`src/rtl/mips_ctrl_pkg.sv`:
```
// Shared definitions for the multicycle MIPS control unit: state encodings,
// supported opcodes and datapath mux/ALU select encodings.
package mips_ctrl_pkg;

  typedef enum logic [3:0] {
    S_FETCH   = 4'd0,
    S_DECODE  = 4'd1,
    S_MEMADR  = 4'd2,
    S_MEMRD   = 4'd3,
    S_MEMWB   = 4'd4,
    S_MEMWR   = 4'd5,
    S_RTYPEEX = 4'd6,
    S_RTYPEWB = 4'd7,
    S_BEQEX   = 4'd8,
    S_ADDIEX  = 4'd9,
    S_ADDIWB  = 4'd10,
    S_JEX     = 4'd11
  } state_t;

  localparam logic [5:0] OP_RTYPE = 6'b000000;
  localparam logic [5:0] OP_LW    = 6'b100011;
  localparam logic [5:0] OP_SW    = 6'b101011;
  localparam logic [5:0] OP_BEQ   = 6'b000100;
  localparam logic [5:0] OP_ADDI  = 6'b001000;
  localparam logic [5:0] OP_J     = 6'b000010;

  localparam logic [1:0] ALU_ADD   = 2'b00;
  localparam logic [1:0] ALU_SUB   = 2'b01;
  localparam logic [1:0] ALU_FUNCT = 2'b10;

  localparam logic [1:0] SRCB_REG     = 2'b00;
  localparam logic [1:0] SRCB_FOUR    = 2'b01;
  localparam logic [1:0] SRCB_IMM     = 2'b10;
  localparam logic [1:0] SRCB_IMM_SH2 = 2'b11;

  localparam logic [1:0] PCSRC_ALU    = 2'b00;
  localparam logic [1:0] PCSRC_ALUOUT = 2'b01;
  localparam logic [1:0] PCSRC_JUMP   = 2'b10;

  function automatic logic is_supported(input logic [5:0] op);
    case (op)
      OP_RTYPE, OP_LW, OP_SW, OP_BEQ, OP_ADDI, OP_J: is_supported = 1'b1;
      default:                                       is_supported = 1'b0;
    endcase
  endfunction

endpackage

```
`src/rtl/mc_output_decode.sv`:
```
// Combinational state-to-control decode. Reset forces every output low so an
// access in flight is abandoned without a write, pulse or PC update.
module mc_output_decode
  import mips_ctrl_pkg::*;
(
  input  logic       reset,
  input  state_t     state,
  input  logic [5:0] opcode,
  input  logic       mem_ready,
  output logic       pc_write,
  output logic       pc_write_cond,
  output logic       i_or_d,
  output logic       mem_read,
  output logic       mem_write,
  output logic       ir_write,
  output logic       mem_to_reg,
  output logic       reg_dst,
  output logic       reg_write,
  output logic       alu_src_a,
  output logic [1:0] alu_src_b,
  output logic [1:0] alu_op,
  output logic [1:0] pc_source,
  output logic       instr_done,
  output logic       illegal_op
);

  // Control decode: everything defaults low, each state raises only its own set.
  always_comb begin
    pc_write      = 1'b0;
    pc_write_cond = 1'b0;
    i_or_d        = 1'b0;
    mem_read      = 1'b0;
    mem_write     = 1'b0;
    ir_write      = 1'b0;
    mem_to_reg    = 1'b0;
    reg_dst       = 1'b0;
    reg_write     = 1'b0;
    alu_src_a     = 1'b0;
    alu_src_b     = SRCB_REG;
    alu_op        = ALU_ADD;
    pc_source     = PCSRC_ALU;
    instr_done    = 1'b0;
    illegal_op    = 1'b0;
    if (reset) begin
      instr_done = 1'b0;
    end else begin
      case (state)
        S_FETCH: begin
          mem_read  = 1'b1;
          alu_src_b = SRCB_FOUR;
          ir_write  = mem_ready;
          pc_write  = mem_ready;
        end
        S_DECODE: begin
          alu_src_b = SRCB_IMM_SH2;
          if (!is_supported(opcode)) begin
            instr_done = 1'b1;
            illegal_op = 1'b1;
          end else begin
            illegal_op = 1'b0;
          end
        end
        S_MEMADR: begin
          alu_src_a = 1'b1;
          alu_src_b = SRCB_IMM;
        end
        S_MEMRD: begin
          mem_read = 1'b1;
          i_or_d   = 1'b1;
        end
        S_MEMWB: begin
          reg_write  = 1'b1;
          mem_to_reg = 1'b1;
          instr_done = 1'b1;
        end
        S_MEMWR: begin
          mem_write  = 1'b1;
          i_or_d     = 1'b1;
          instr_done = mem_ready;
        end
        S_RTYPEEX: begin
          alu_src_a = 1'b1;
          alu_op    = ALU_FUNCT;
        end
        S_RTYPEWB: begin
          reg_write  = 1'b1;
          reg_dst    = 1'b1;
          instr_done = 1'b1;
        end
        S_BEQEX: begin
          alu_src_a     = 1'b1;
          alu_op        = ALU_SUB;
          pc_write_cond = 1'b1;
          pc_source     = PCSRC_ALUOUT;
          instr_done    = 1'b1;
        end
        S_ADDIEX: begin
          alu_src_a = 1'b1;
          alu_src_b = SRCB_IMM;
        end
        S_ADDIWB: begin
          reg_write  = 1'b1;
          instr_done = 1'b1;
        end
        S_JEX: begin
          pc_write   = 1'b1;
          pc_source  = PCSRC_JUMP;
          instr_done = 1'b1;
        end
        default: begin
          instr_done = 1'b0;
        end
      endcase
    end
  end

endmodule

```
`src/rtl/multicycle_control.sv`:
```
// Multicycle MIPS control FSM: state register and next-state logic, with the
// per-state control outputs produced by mc_output_decode.
module multicycle_control
  import mips_ctrl_pkg::*;
(
  input  logic       clock,
  input  logic       reset,
  input  logic [5:0] opcode,
  input  logic       mem_ready,
  output logic       pc_write,
  output logic       pc_write_cond,
  output logic       i_or_d,
  output logic       mem_read,
  output logic       mem_write,
  output logic       ir_write,
  output logic       mem_to_reg,
  output logic       reg_dst,
  output logic       reg_write,
  output logic       alu_src_a,
  output logic [1:0] alu_src_b,
  output logic [1:0] alu_op,
  output logic [1:0] pc_source,
  output logic       instr_done,
  output logic       illegal_op,
  output logic [3:0] state_dbg
);

  state_t state;
  state_t next_state;

  // State register with synchronous reset back to FETCH.
  always_ff @(posedge clock) begin
    if (reset) begin
      state <= S_FETCH;
    end else begin
      state <= next_state;
    end
  end

  // Next-state logic; opcode is only consulted in DECODE and MEMADR.
  always_comb begin
    next_state = S_FETCH;
    case (state)
      S_FETCH: begin
        if (mem_ready) next_state = S_DECODE;
        else           next_state = S_FETCH;
      end
      S_DECODE: begin
        case (opcode)
          OP_LW, OP_SW: next_state = S_MEMADR;
          OP_RTYPE:     next_state = S_RTYPEEX;
          OP_BEQ:       next_state = S_BEQEX;
          OP_ADDI:      next_state = S_ADDIEX;
          OP_J:         next_state = S_JEX;
          default:      next_state = S_FETCH;
        endcase
      end
      S_MEMADR: begin
        if (opcode == OP_SW) next_state = S_MEMWR;
        else                 next_state = S_MEMRD;
      end
      S_MEMRD: begin
        if (mem_ready) next_state = S_MEMWB;
        else           next_state = S_MEMRD;
      end
      S_MEMWR: begin
        if (mem_ready) next_state = S_FETCH;
        else           next_state = S_MEMWR;
      end
      S_RTYPEEX: next_state = S_RTYPEWB;
      S_ADDIEX:  next_state = S_ADDIWB;
      S_MEMWB, S_RTYPEWB, S_BEQEX, S_ADDIWB, S_JEX: next_state = S_FETCH;
      default:   next_state = S_FETCH;
    endcase
  end

  assign state_dbg = state;

  mc_output_decode u_decode (
    .reset         (reset),
    .state         (state),
    .opcode        (opcode),
    .mem_ready     (mem_ready),
    .pc_write      (pc_write),
    .pc_write_cond (pc_write_cond),
    .i_or_d        (i_or_d),
    .mem_read      (mem_read),
    .mem_write     (mem_write),
    .ir_write      (ir_write),
    .mem_to_reg    (mem_to_reg),
    .reg_dst       (reg_dst),
    .reg_write     (reg_write),
    .alu_src_a     (alu_src_a),
    .alu_src_b     (alu_src_b),
    .alu_op        (alu_op),
    .pc_source     (pc_source),
    .instr_done    (instr_done),
    .illegal_op    (illegal_op)
  );

endmodule

```
`config.mk`:
```
export PLATFORM = ihp-sg13g2
export DESIGN_NAME = multicycle_control
export DESIGN_NICKNAME = d
export VERILOG_FILES = /design/src/rtl/mips_ctrl_pkg.sv /design/src/rtl/mc_output_decode.sv /design/src/rtl/multicycle_control.sv
export SDC_FILE = /design/constraint.sdc
export NUM_CORES = 1
export LEC_CHECK = 0
export BUFFER_PORTS_ARGS = -buffer_cell sg13g2_buf_4
export CAP_MARGIN = 40
export CORE_AREA = 17 17 80 83
export CTS_BUF_LIST = sg13g2_buf_8
export CTS_CLUSTER_SIZE = 6
export DETAILED_ROUTE_END_ITERATION = 6
export DIE_AREA = 0 0 97 100
export GPL_ROUTABILITY_DRIVEN = 0
export PLACE_DENSITY = 0.53
export SYNTH_ARGS = -nofsm -noshare
export SYNTH_HDL_FRONTEND = slang
export SYNTH_HIERARCHICAL = 1
export SYNTH_SLANG_ARGS = --single-unit
```
`constraint.sdc`:
```
create_clock -name clock -period 1.15 [get_ports clock]
set_input_delay 0.0575 -clock clock [delete_from_list [all_inputs] [get_ports clock]]
set_output_delay 0.0575 -clock clock [all_outputs]
set_load 0.05 [all_outputs]
```
`ihp-sg13g2_excerpts/config.mk`:
```
# Some lines of ihp-sg13g2/config.mk
# The design's config.mk overrides what is set with ?=.
export DONT_USE_CELLS += \
sg13g2_lgcp_1 \
sg13g2_sighold \
sg13g2_slgcp_1 \
sg13g2_dfrbp_2
export IO_PLACER_V ?= Metal2
export IO_PLACER_H ?= Metal3
export CORE_MARGIN ?= 17.5
export PLACE_DENSITY ?= 0.65
export MIN_ROUTING_LAYER    ?= Metal2
export MAX_ROUTING_LAYER    ?= Metal5
```
`ihp-sg13g2_excerpts/tech.lef`:
```
# Some lines of ihp-sg13g2/lef/sg13g2_tech.lef
LAYER Metal2
  TYPE ROUTING ;
  DIRECTION VERTICAL ;
  PITCH 0.48 ;
  WIDTH 0.20 ;
END Metal2
LAYER Metal3
  TYPE ROUTING ;
  DIRECTION HORIZONTAL ;
  PITCH 0.42 ;
  WIDTH 0.20 ;
END Metal3
LAYER Metal4
  TYPE ROUTING ;
  DIRECTION VERTICAL ;
  PITCH 0.48 ;
  WIDTH 0.20 ;
END Metal4
LAYER Metal5
  TYPE ROUTING ;
  DIRECTION HORIZONTAL ;
  PITCH 0.42 ;
  WIDTH 0.20 ;
END Metal5
# Some lines of ihp-sg13g2/lef/sg13g2_stdcell.lef
SITE CoreSite
  CLASS CORE ;
  SIZE 0.48 BY 3.78 ;
END CoreSite
```
`ihp-sg13g2_excerpts/setRC.tcl`:
```
# Some lines of ihp-sg13g2/setRC.tcl
# kohm/um and pF/um, for estimates until the routed wires are extracted.
set_layer_rc -layer Metal2 -resistance 2.53519E-03 -capacitance 1.69121E-04
set_layer_rc -layer Metal3 -resistance 1.54329E-03 -capacitance 1.82832E-04
set_layer_rc -layer Metal4 -resistance 6.31424E-04 -capacitance 1.66454E-04
set_layer_rc -layer Metal5 -resistance 6.84051E-04 -capacitance 8.57431E-05
set_wire_rc -signal -resistance 2.07259E-03 -capacitance 1.73072E-04
set_wire_rc -clock -resistance 2.48603E-03 -capacitance 1.44812E-04
```
`ihp-sg13g2_excerpts/cells.lib`:
```
/* Excerpt of the cell library that the flow read, with its values unchanged. Cells: for some kinds
   of gate, the type with the most instances after synthesis of the first run. Some cells of the
   worst setup path after synthesis of the first run are included. Delay tables are given for some
   arcs of that path, cut to the rows and columns near its slews and loads. Everything else is left
   out. */
/* ihp-sg13g2/lib/sg13g2_stdcell_typ_1p20V_25C.lib */
library (sg13g2_stdcell_typ_1p20V_25C) {
  delay_model : table_lookup;
  capacitive_load_unit (1,pf);
  leakage_power_unit : "1pW";
  time_unit : "1ns";
  voltage_unit : "1V";
  nom_temperature : 25;
  nom_voltage : 1.2;
  operating_conditions (sg13g2_stdcell_typ_1p20V_25C) {
    process : 1;
    temperature : 25;
    voltage : 1.2;
  }
  lu_table_template (TIMING_DELAY_7x7ds1) {
    variable_1 : input_net_transition;
    variable_2 : total_output_net_capacitance;
  }
  cell (sg13g2_a21oi_1) {
    area : 9.072;
    cell_leakage_power : 114.477;
    pin (Y) {
      direction : "output";
      function : "!((A1*A2)+B1)";
    }
    pin (A1) {
      direction : "input";
      capacitance : 0.00301392;
      rise_capacitance : 0.00298592;
      fall_capacitance : 0.00304192;
    }
    pin (A2) {
      direction : "input";
      capacitance : 0.00304949;
      rise_capacitance : 0.00309582;
      fall_capacitance : 0.00300316;
    }
    pin (B1) {
      direction : "input";
      capacitance : 0.00287829;
      rise_capacitance : 0.0029488;
      fall_capacitance : 0.00280779;
    }
  }
  cell (sg13g2_buf_1) {
    area : 7.2576;
    pin (X) {
      direction : "output";
      function : "A";
      timing () {
        related_pin : "A";
        timing_sense : positive_unate;
        timing_type : combinational;
        cell_rise (TIMING_DELAY_7x7ds1) {
          index_1 ("0.6408, 1.263");
          index_2 ("0.039, 0.0648");
          values ( \
            "0.292117, 0.363637", \
            "0.358203, 0.429152" \
          );
        }
      }
    }
    pin (A) {
      direction : "input";
      capacitance : 0.00226339;
      rise_capacitance : 0.00229273;
      fall_capacitance : 0.00223405;
    }
  }
  cell (sg13g2_dfrbpq_1) {
    area : 48.9888;
    pin (Q) {
      direction : "output";
      function : "IQ";
      timing () {
        related_pin : "CLK";
        timing_sense : non_unate;
        timing_type : rising_edge;
        cell_rise (TIMING_DELAY_7x7ds1) {
          index_1 ("0.0186, 0.0966");
          index_2 ("0.0648, 0.108, 0.18");
          values ( \
            "0.336742, 0.456284, 0.655461", \
            "0.374646, 0.494267, 0.693571" \
          );
        }
      }
    }
    pin (CLK) {
      direction : "input";
      capacitance : 0.00276968;
      rise_capacitance : 0.00296935;
      fall_capacitance : 0.00253673;
    }
    pin (D) {
      direction : "input";
      capacitance : 0.00141962;
      rise_capacitance : 0.00140953;
      fall_capacitance : 0.00142972;
    }
    pin (RESET_B) {
      direction : "input";
      capacitance : 0.00508666;
      rise_capacitance : 0.00509659;
      fall_capacitance : 0.00507838;
    }
    ff (IQ,IQN) {
      clear : "RESET_B'";
      clocked_on : "CLK";
      next_state : "D";
    }
  }
  cell (sg13g2_nand2b_1) {
    area : 9.072;
    cell_leakage_power : 128.618;
    pin (Y) {
      direction : "output";
      function : "!(!A_N*B)";
      timing () {
        related_pin : "B";
        timing_sense : negative_unate;
        timing_type : combinational;
        cell_fall (TIMING_DELAY_7x7ds1) {
          index_1 ("0.3294, 0.6408, 1.263");
          index_2 ("0.001, 0.0234");
          values ( \
            "0.0940075, 0.24977", \
            "0.118875, 0.329258", \
            "0.15409, 0.447406" \
          );
        }
      }
    }
    pin (A_N) {
      direction : "input";
      capacitance : 0.00224218;
      rise_capacitance : 0.0022721;
      fall_capacitance : 0.00221226;
    }
    pin (B) {
      direction : "input";
      capacitance : 0.00302537;
      rise_capacitance : 0.00314371;
      fall_capacitance : 0.00290704;
    }
  }
  cell (sg13g2_nor2_1) {
    area : 7.2576;
    cell_leakage_power : 82.9235;
    pin (Y) {
      direction : "output";
      function : "!(A+B)";
    }
    pin (A) {
      direction : "input";
      capacitance : 0.00304068;
      rise_capacitance : 0.00301218;
      fall_capacitance : 0.00306918;
    }
    pin (B) {
      direction : "input";
      capacitance : 0.00291906;
      rise_capacitance : 0.00299277;
      fall_capacitance : 0.00284534;
    }
  }
  cell (sg13g2_nor4_1) {
    area : 10.8864;
    pin (Y) {
      direction : "output";
      function : "!(A+B+C+D)";
      timing () {
        related_pin : "D";
        timing_sense : negative_unate;
        timing_type : combinational;
        cell_rise (TIMING_DELAY_7x7ds1) {
          index_1 ("0.0966, 0.174, 0.3294");
          index_2 ("0.039, 0.0648, 0.108");
          values ( \
            "0.550425, 0.854404, 1.36177", \
            "0.577371, 0.881373, 1.38924", \
            "0.636209, 0.939482, 1.44672" \
          );
        }
      }
    }
    pin (A) {
      direction : "input";
      capacitance : 0.00298675;
      rise_capacitance : 0.0029524;
      fall_capacitance : 0.00302109;
    }
    pin (B) {
      direction : "input";
      capacitance : 0.003003;
      rise_capacitance : 0.00299387;
      fall_capacitance : 0.00301212;
    }
    pin (C) {
      direction : "input";
      capacitance : 0.00297233;
      rise_capacitance : 0.00298617;
      fall_capacitance : 0.00295848;
    }
    pin (D) {
      direction : "input";
      capacitance : 0.00283259;
      rise_capacitance : 0.00292446;
      fall_capacitance : 0.00274073;
    }
  }
  cell (sg13g2_o21ai_1) {
    area : 9.072;
    cell_leakage_power : 126.64;
    pin (Y) {
      direction : "output";
      function : "!((A1+A2)*B1)";
    }
    pin (A1) {
      direction : "input";
      capacitance : 0.00337155;
      rise_capacitance : 0.00346418;
      fall_capacitance : 0.00327892;
    }
    pin (A2) {
      direction : "input";
      capacitance : 0.0033406;
      rise_capacitance : 0.00352754;
      fall_capacitance : 0.00315366;
    }
    pin (B1) {
      direction : "input";
      capacitance : 0.00320963;
      rise_capacitance : 0.00329962;
      fall_capacitance : 0.00311964;
    }
  }
}
```
* Cells and area after synthesis of the first run, for the excerpt's cell types
Cells by type:
- a21oi_1 | count 14, total area 127.0 µm²
- nor2_1 | count 12, total area 87.1 µm²
- o21ai_1 | count 9, total area 81.6 µm²
- nand2b_1 | count 7, total area 63.5 µm²
- dfrbpq_1 | count 4, total area 196.0 µm²
- nor4_1 | count 4, total area 43.5 µm²
- buf_1 | count 2, total area 14.5 µm²
- other types (22) | count 50, total area 555.1 µm²
- total | count 102, total area 1168.4 µm²

* Cell delays on the worst setup path before layout of the first run
No wires, ideal clock.
Launch: path kind register to output, launch clock arrival 0.0000 ns
Arc by arc:
- dfrbpq_1 | timing arc CLK->Q, edge in and out rise->rise, input transition 0.0000 ns, load capacitance 0.0943 pF, cell delay 0.4093 ns, arrival at the output 0.4093 ns
- nand2b_1 | timing arc B->Y, edge in and out rise->fall, input transition 0.3873 ns, load capacitance 0.0089 pF, cell delay 0.1570 ns, arrival at the output 0.5663 ns
- nor4_1 | timing arc D->Y, edge in and out fall->rise, input transition 0.1086 ns, load capacitance 0.0546 pF, cell delay 0.7382 ns, arrival at the output 1.3046 ns
- buf_1 | timing arc A->X, edge in and out rise->rise, input transition 0.9471 ns, load capacitance 0.0500 pF, cell delay 0.3550 ns, arrival at the output 1.6596 ns
At the end point: arrival time 1.6596 ns, required time 1.0925 ns, path slack -0.5671 ns

==> results of run 1 <==
## final timing paths
path,depth (start not counted),from,slack [ps],end
hold reg to reg,3,state_dbg[0]$_SDFF_PP0_,490,state_dbg[1]$_SDFF_PP0_
hold / removal,4,reset,230,state_dbg[1]$_SDFF_PP0_
setup reg to reg,5,state_dbg[0]$_SDFF_PP0_,160,state_dbg[0]$_SDFF_PP0_
setup / recovery,5,state_dbg[3]$_SDFF_PP0_,140,reg_write
## power by group through the flow
stage / sequential [W] / clock, W / combinational [W]
2_1_floorplan: 0.000222 / 0 / 0.000111
3_3_place_gp: 0.000208 / 0 / 0.000209
3_5_place_dp: 0.000208 / 0 / 0.000210
4_1_cts: 0.000207 / 0.000242 / 0.000211
5_1_grt: 0.000208 / 0.000249 / 0.000227
6_report: 0.000207 / 0.000237 / 0.000209
## per-layer routing
layer	global-route usage (%)	up-vias	wire (microns)
Metal1	-	443	-
Metal2	13.5	335	1820
Metal3	6.72	0	1220
Metal4	0	0	0
Metal5	0	-	0
## area by class of cell
type,instances,area share (%)
Tie cell,4,1.62
Timing Repair Buffer,44,32.0
Inverter,7,2.13
Multi-Input combinational cell,85,48.9
Sequential cell,4,11.4
Clock buffer,3,3.96
## synth_stat cells (all sizes together)
library cell,instances
a21oi,14
a22oi,2
and2,1
buf,5
dfrbpq,4
inv,7
nand2,5
nand2b,9
nand3,4
nand3b,2
nand4,1
nor2,13
nor2b,4
nor3,5
nor4,7
o21ai,9
or2,4
or3,2
or4,1
tiehi,1
xnor2,2
## through the flow
step	area, sq um	TNS (ps)
floorplan	1240	-396
global placement	1720	0
detailed placement	1720	0
CTS	1790	0
global route	1790	0
finish	1790	0
## critical path, delay by kind of cell (launching register included)
kind,cells,cell delay [ps]
buffers and inverters,2,300
AND/OR/NAND/NOR,2,240
flip-flops,1,200
AO/OA/AOI/OAI,1,80
## cell families after synthesis
kind of cell / count (synthesis)
simple gates: 58
compound gates: 25
buf+inv: 12
flops: 4
xor+xnor: 2
other cells: 1
==> results.cfg, run 1 <==
[layout]
finalNetCount = 158
final_common_cell = buf_4
final-instance-count-excl-fill = 147
mostFrequentLayoutCells = buf_4, a21oi_1, nor2_1, buf_1, o21ai_1
area_growth_pct = 52.9
post-route-util_pct = 47.4
multi_input_area_sq_um = 875
n_antenna_cell = 0
regArea_sq_um = 203
nFillCells = 239
drive_above_1_share_pct = 36.7
largest_register_ffs = 4

[global_routing]
grt_pass1_wl_microns = 5160
track_usage_pct = 4.79
antenna_found_initial = 0
grt_max_degree = 9
grt_pass1_vias = 819
overflow = 0

[timing]
finalCritPeriodShare_pct = 87.6
hold_viol_final = 0
fin_ws_ps = 143
tightest_slew_ps = 217
finalClockSkew_ps = 0.916
fmax_mhz = 993
finalMaxSlewViolations = 0
rsz0062_at_grt = no
finalSetupViolCount = 0
fin_hold_ws_ps = 230
post-route-min-period_ps = 1010
relSlewSlack_pct = 91.3
drv_fanout = 0

[placed_design]
place.port_buffers = 30
pre_cts_slack_ps = 157
post-dp-hpwl_microns = 2590
dp_cells = 144

[detailed_routing]
drc = 0
vias = 778
initialDrtViolationCount = 56
drt.antenna.violating_nets = 0
wire_per_inst_microns = 20.7
first_pass_iters = 3
vias_per_cell = 5.29
wl_microns = 3040

[clock_tree]
clkTransAtPathRegs_ps = 20
ctsResizeCount = 0
cts_hold_buf = 0
htreeDepth = 1
clock_latency_ps = 120
cts_setup_buffers = 0
cts_tree = done
cts_sinks = 4
ctsRootBufferMaster = buf_8
clockBufferDepth = 2
cts_buffers = 3

[floorplan]
io_pins = 31
die_y_microns = 100
core_sq_um = 3770
rows = 16
n_tap_cell = 0
dieArea_sq_um = 9700
start_util_pct = 31.0
die_x_microns = 97

[synthesis]
netlist_instances = 102
yosysTopAreaCell = dfrbpq_1
ys_types = 29
synth-compound-area-share_pct = 19.7
synth_xor_area_share_pct = 2.48
ys_seq_area_share_pct = 16.8
netlist_top_cells_area = dfrbpq_1, a21oi_1, nor2_1
synth_comb_area_leader = simple AND/OR/NAND/NOR gates
netlist_area_sq_um = 1170
yosysTopAreaCellShare_pct = 16.8
ys_warn_count = 4
yosys.area_share.simple_pct = 50.0
syn_area_per_cell_sq_um = 11.5
synth_mux_area_share_pct = 0
ys_seq_elements = 4

[setup_path]
arrival_ps = 950
worstPathMaxFanout = 8
worstSetupPathType = flip-flop to primary output
cp_cell_sequence = buf_1 -> nor2b_1 -> a21oi_1 -> nor2_1 -> buf_4
critPathSlowestCell = dfrbpq_2
critPathRequiredTime_ps = 1090
start_kind = flip-flop
endpoint_kind = primary output
crit_path_max_incr_delay_ps = 200

[flow_run]
cap_violations = 0

[power]
p_sw_share_pct = 27.2
internal_power_w = 0.000475
netSwitchingPower_w = 0.000177
seq_power_share_pct = 31.7
clkPwrFrac_pct = 36.3
p_comb_share_pct = 32.0
p_per_area_nw_per_um2 = 365
ir_drop_mv = 2.83
p_leak_nw = 136
total_power_w = 0.000652

[hold_path]
hold_class = primary input to flip-flop

[run_status]
status = complete, no violations
No activity file was read; power rests on OpenSTA's default activity.
==> run 2, diff against run 1 <==
- ABC_AREA: not set -> 1
- PLACE_DENSITY: 0.53 -> 0.55
==> run 2 against run 1 <==
Net effect:
- area after synthesis up 5.7%
- clock power up 3%
- flip-flop and latch count unchanged
- die area unchanged
- synthesized cell count up 28%
- combinational power down 34%
- worst setup slack worse by 39 ps
- non-clock buffer count down 10
- clock skew about the same
- total power down 11%
- via count up 11%
- design area up 1.8%
- critical endpoint is now pc_write
- highest routed layer is now Metal4
==> results.cfg, run 2 <==
[placed_design]
place.port_buffers = 30
pre_cts_slack_ps = 193
placed_cell_area_sq_um = 1740
dp_cells = 166
post-dp-hpwl_microns = 2710

[floorplan]
rows = 16
dieArea_sq_um = 9700
core_sq_um = 3770
die_y_microns = 100
n_tap_cell = 0
io_pins = 31
start_util_pct = 32.7
die_x_microns = 97

[synthesis]
yosys.cell_count.top_type = nand2_1
netlist_top_cells_area = nand2_1, dfrbpq_1, nand3_1
syn_area_per_cell_sq_um = 9.43
ys.flop_type = dfrbpq_1
yosys.area_share.simple_pct = 61.5
ys_types = 21
yosys-top-cells-count = nand2_1, nor2_1, inv_1
yosysTopAreaCell = nand2_1
ys_seq_area_share_pct = 15.9
ys_seq_elements = 4
synth_comb_area_leader = simple AND/OR/NAND/NOR gates
yosysTopAreaCellShare_pct = 16.4
netlist_instances = 131
synth_xor_area_share_pct = 0
netlist_area_sq_um = 1240
synth-compound-area-share_pct = 8.08
synth_mux_area_share_pct = 0
ys_warn_count = 4

[clock_tree]
ctsRootBufferMaster = buf_8
cts_buffers = 3
clock_latency_ps = 120
cts_tree = done
clkTransAtPathRegs_ps = 20
clockBufferDepth = 2
htreeDepth = 1
cts_sinks = 4
cts_setup_buffers = 0

[layout]
stdcell_area_sq_um = 1820
final-instance-count-excl-fill = 170
nFillCells = 234
finalNetCount = 180
mostFrequentLayoutCells = buf_4, nand2_1, inv_1
area_growth_pct = 47.3
post-route-util_pct = 48.2
n_antenna_cell = 0
largest_register_ffs = 4
final_common_cell = buf_4
drive_above_1_share_pct = 34.1

[global_routing]
antenna_found_initial = 0
overflow = 0
grt_max_degree = 9
grt_pass1_vias = 895
grt_pass1_wl_microns = 5180
track_usage_pct = 4.79

[timing]
tightest_slew_ps = 211
fin_ws_ps = 103
finalSetupViolCount = 0
relSlewSlack_pct = 91.6
finalMaxSlewViolations = 0
finalCritPeriodShare_pct = 91.0
post-route-min-period_ps = 1050
rsz0062_at_grt = no
drv_fanout = 0
finalClockSkew_ps = 1.23
hold_viol_final = 0
tns_ps = 0
fmax_mhz = 955

[detailed_routing]
drt.antenna.violating_nets = 0
drc = 0
vias = 866
first_pass_iters = 3
initialDrtViolationCount = 64
wire_per_inst_microns = 18.6
metal4WireLength_microns = 7
vias_per_cell = 5.09
wl_metal2_microns = 1660
wl_metal3_microns = 1490
wl_microns = 3160

[flow_run]
cap_violations = 0

[hold_path]
worst_hold_path.num_cells = 3
hold_class = primary input to flip-flop
min_to = state_dbg[1]$_SDFF_PP0_
min_from = reset

[setup_path]
crit_path_max_incr_delay_ps = 240
cp_cell_sequence = inv_4 -> nand3_1 -> nor2b_2 -> nand3_1 -> nand2b_1 -> buf_4
r2r_cells = 6
rr_endpoint = state_dbg[3]$_SDFF_PP0_
endpoint_kind = primary output
cp_common_cell = nand3_1
crit_family = simple AND/OR/NAND/NOR gates
path_buf_inv = 2
start_kind = flip-flop
r2r-start = state_dbg[1]$_SDFF_PP0_
ff2ff_setup_slack_ps = 210
critPathRequiredTime_ps = 1090
worstPathMaxFanout = 8
arrival_ps = 990
worstSetupPathType = flip-flop to primary output
critPathSlowestCell = dfrbpq_2

[power]
ir_drop_mv = 10.9
p_leak_nw = 135
p_per_area_nw_per_um2 = 318

[run_status]
status = complete, no violations
[run 2: cell count changes in the layout (fill, tap and decap cells not counted), moves of 4 or more]
cell      previous run  this run
buf_1               11         3
nand3_1              4        15
a21oi_1             14         8
nand2_1              4        28
nor2_2               2         8
nand2b_1             7         3
inv_1                7        18
nor2_1              11        17
o21ai_1              9         3
nor4_2               5         1
[run 2: per-stage QoR]
step	hold WS (ps)	total power [W]
2_1_floorplan	171	0.000277
3_3_place_gp	297	0.000337
3_5_place_dp	300	0.000337
4_1_cts	178	0.000582
5_1_grt	185	0.000603
6_report	176	0.000579
[run 2: cell type report]
type / count / area (sq um) / area share (%)
multi-input cells: 101 / 889 / 48.9
repair buffers: 34 / 466 / 25.6
flip-flops and latches: 4 / 201 / 11.1
inverters: 23 / 158 / 8.67
clock buffers: 3 / 70.8 / 3.89
tie cells: 4 / 29.0 / 1.60
clock inverters: 1 / 5.44 / 0.299
[run 2: logic make-up after synthesis]
group                  after synthesis
AO/OA/AOI/OAI                       11
buffers and inverters               25
flip-flops                           4
other                                1
AND/OR/NAND/NOR                     90
[run 2: where the power goes]
| part | total, W | switching (W) | internal [W] |
|---|---|---|---|
| combinational | 0.000138 | 0.0000840 | 0.0000537 |
| sequential | 0.000199 | 0.00000476 | 0.000194 |
| clock | 0.000243 | 0.0000492 | 0.000193 |
| total | 0.000579 | 0.000138 | 0.000441 |
[run 2: layer usage]
metal	vias to the layer above	track usage (%)	part of all wire (%)
Metal1	486	-	-
Metal2	376	12.1	53
Metal3	4	7.67	47
Metal4	0	0	0.22
Metal5	-	0	0
[run 2: tightest hold or removal path, stage by stage]
cell and delay [ps]:
buf_4 100, nor2_2 40, nor2b_1 60
[run 2: worst max-delay path by stage]
stage                       startpoint                 endpoint  slack, ps  cells past startpoint
3_5_place_dp   state_dbg[1]$_SDFF_PP0_  state_dbg[3]$_SDFF_PP0_        190                      6
4_1_cts        state_dbg[0]$_SDFF_PP0_               instr_done         80                      8
5_1_grt        state_dbg[1]$_SDFF_PP0_               instr_done          2                      7
2_1_floorplan  state_dbg[3]$_SDFF_PP0_                alu_op[0]        -30                      5
6_report       state_dbg[2]$_SDFF_PP0_                 pc_write        100                      6
3_3_place_gp   state_dbg[1]$_SDFF_PP0_  state_dbg[3]$_SDFF_PP0_        210                      6
[run 2: repair_timing]
item                                   4_1_cts  5_1_grt
gates resized for setup                      0        1
hold buffers                                 0        0
endpoints found under the hold margin        0        0
setup endpoints to repair                    0        1
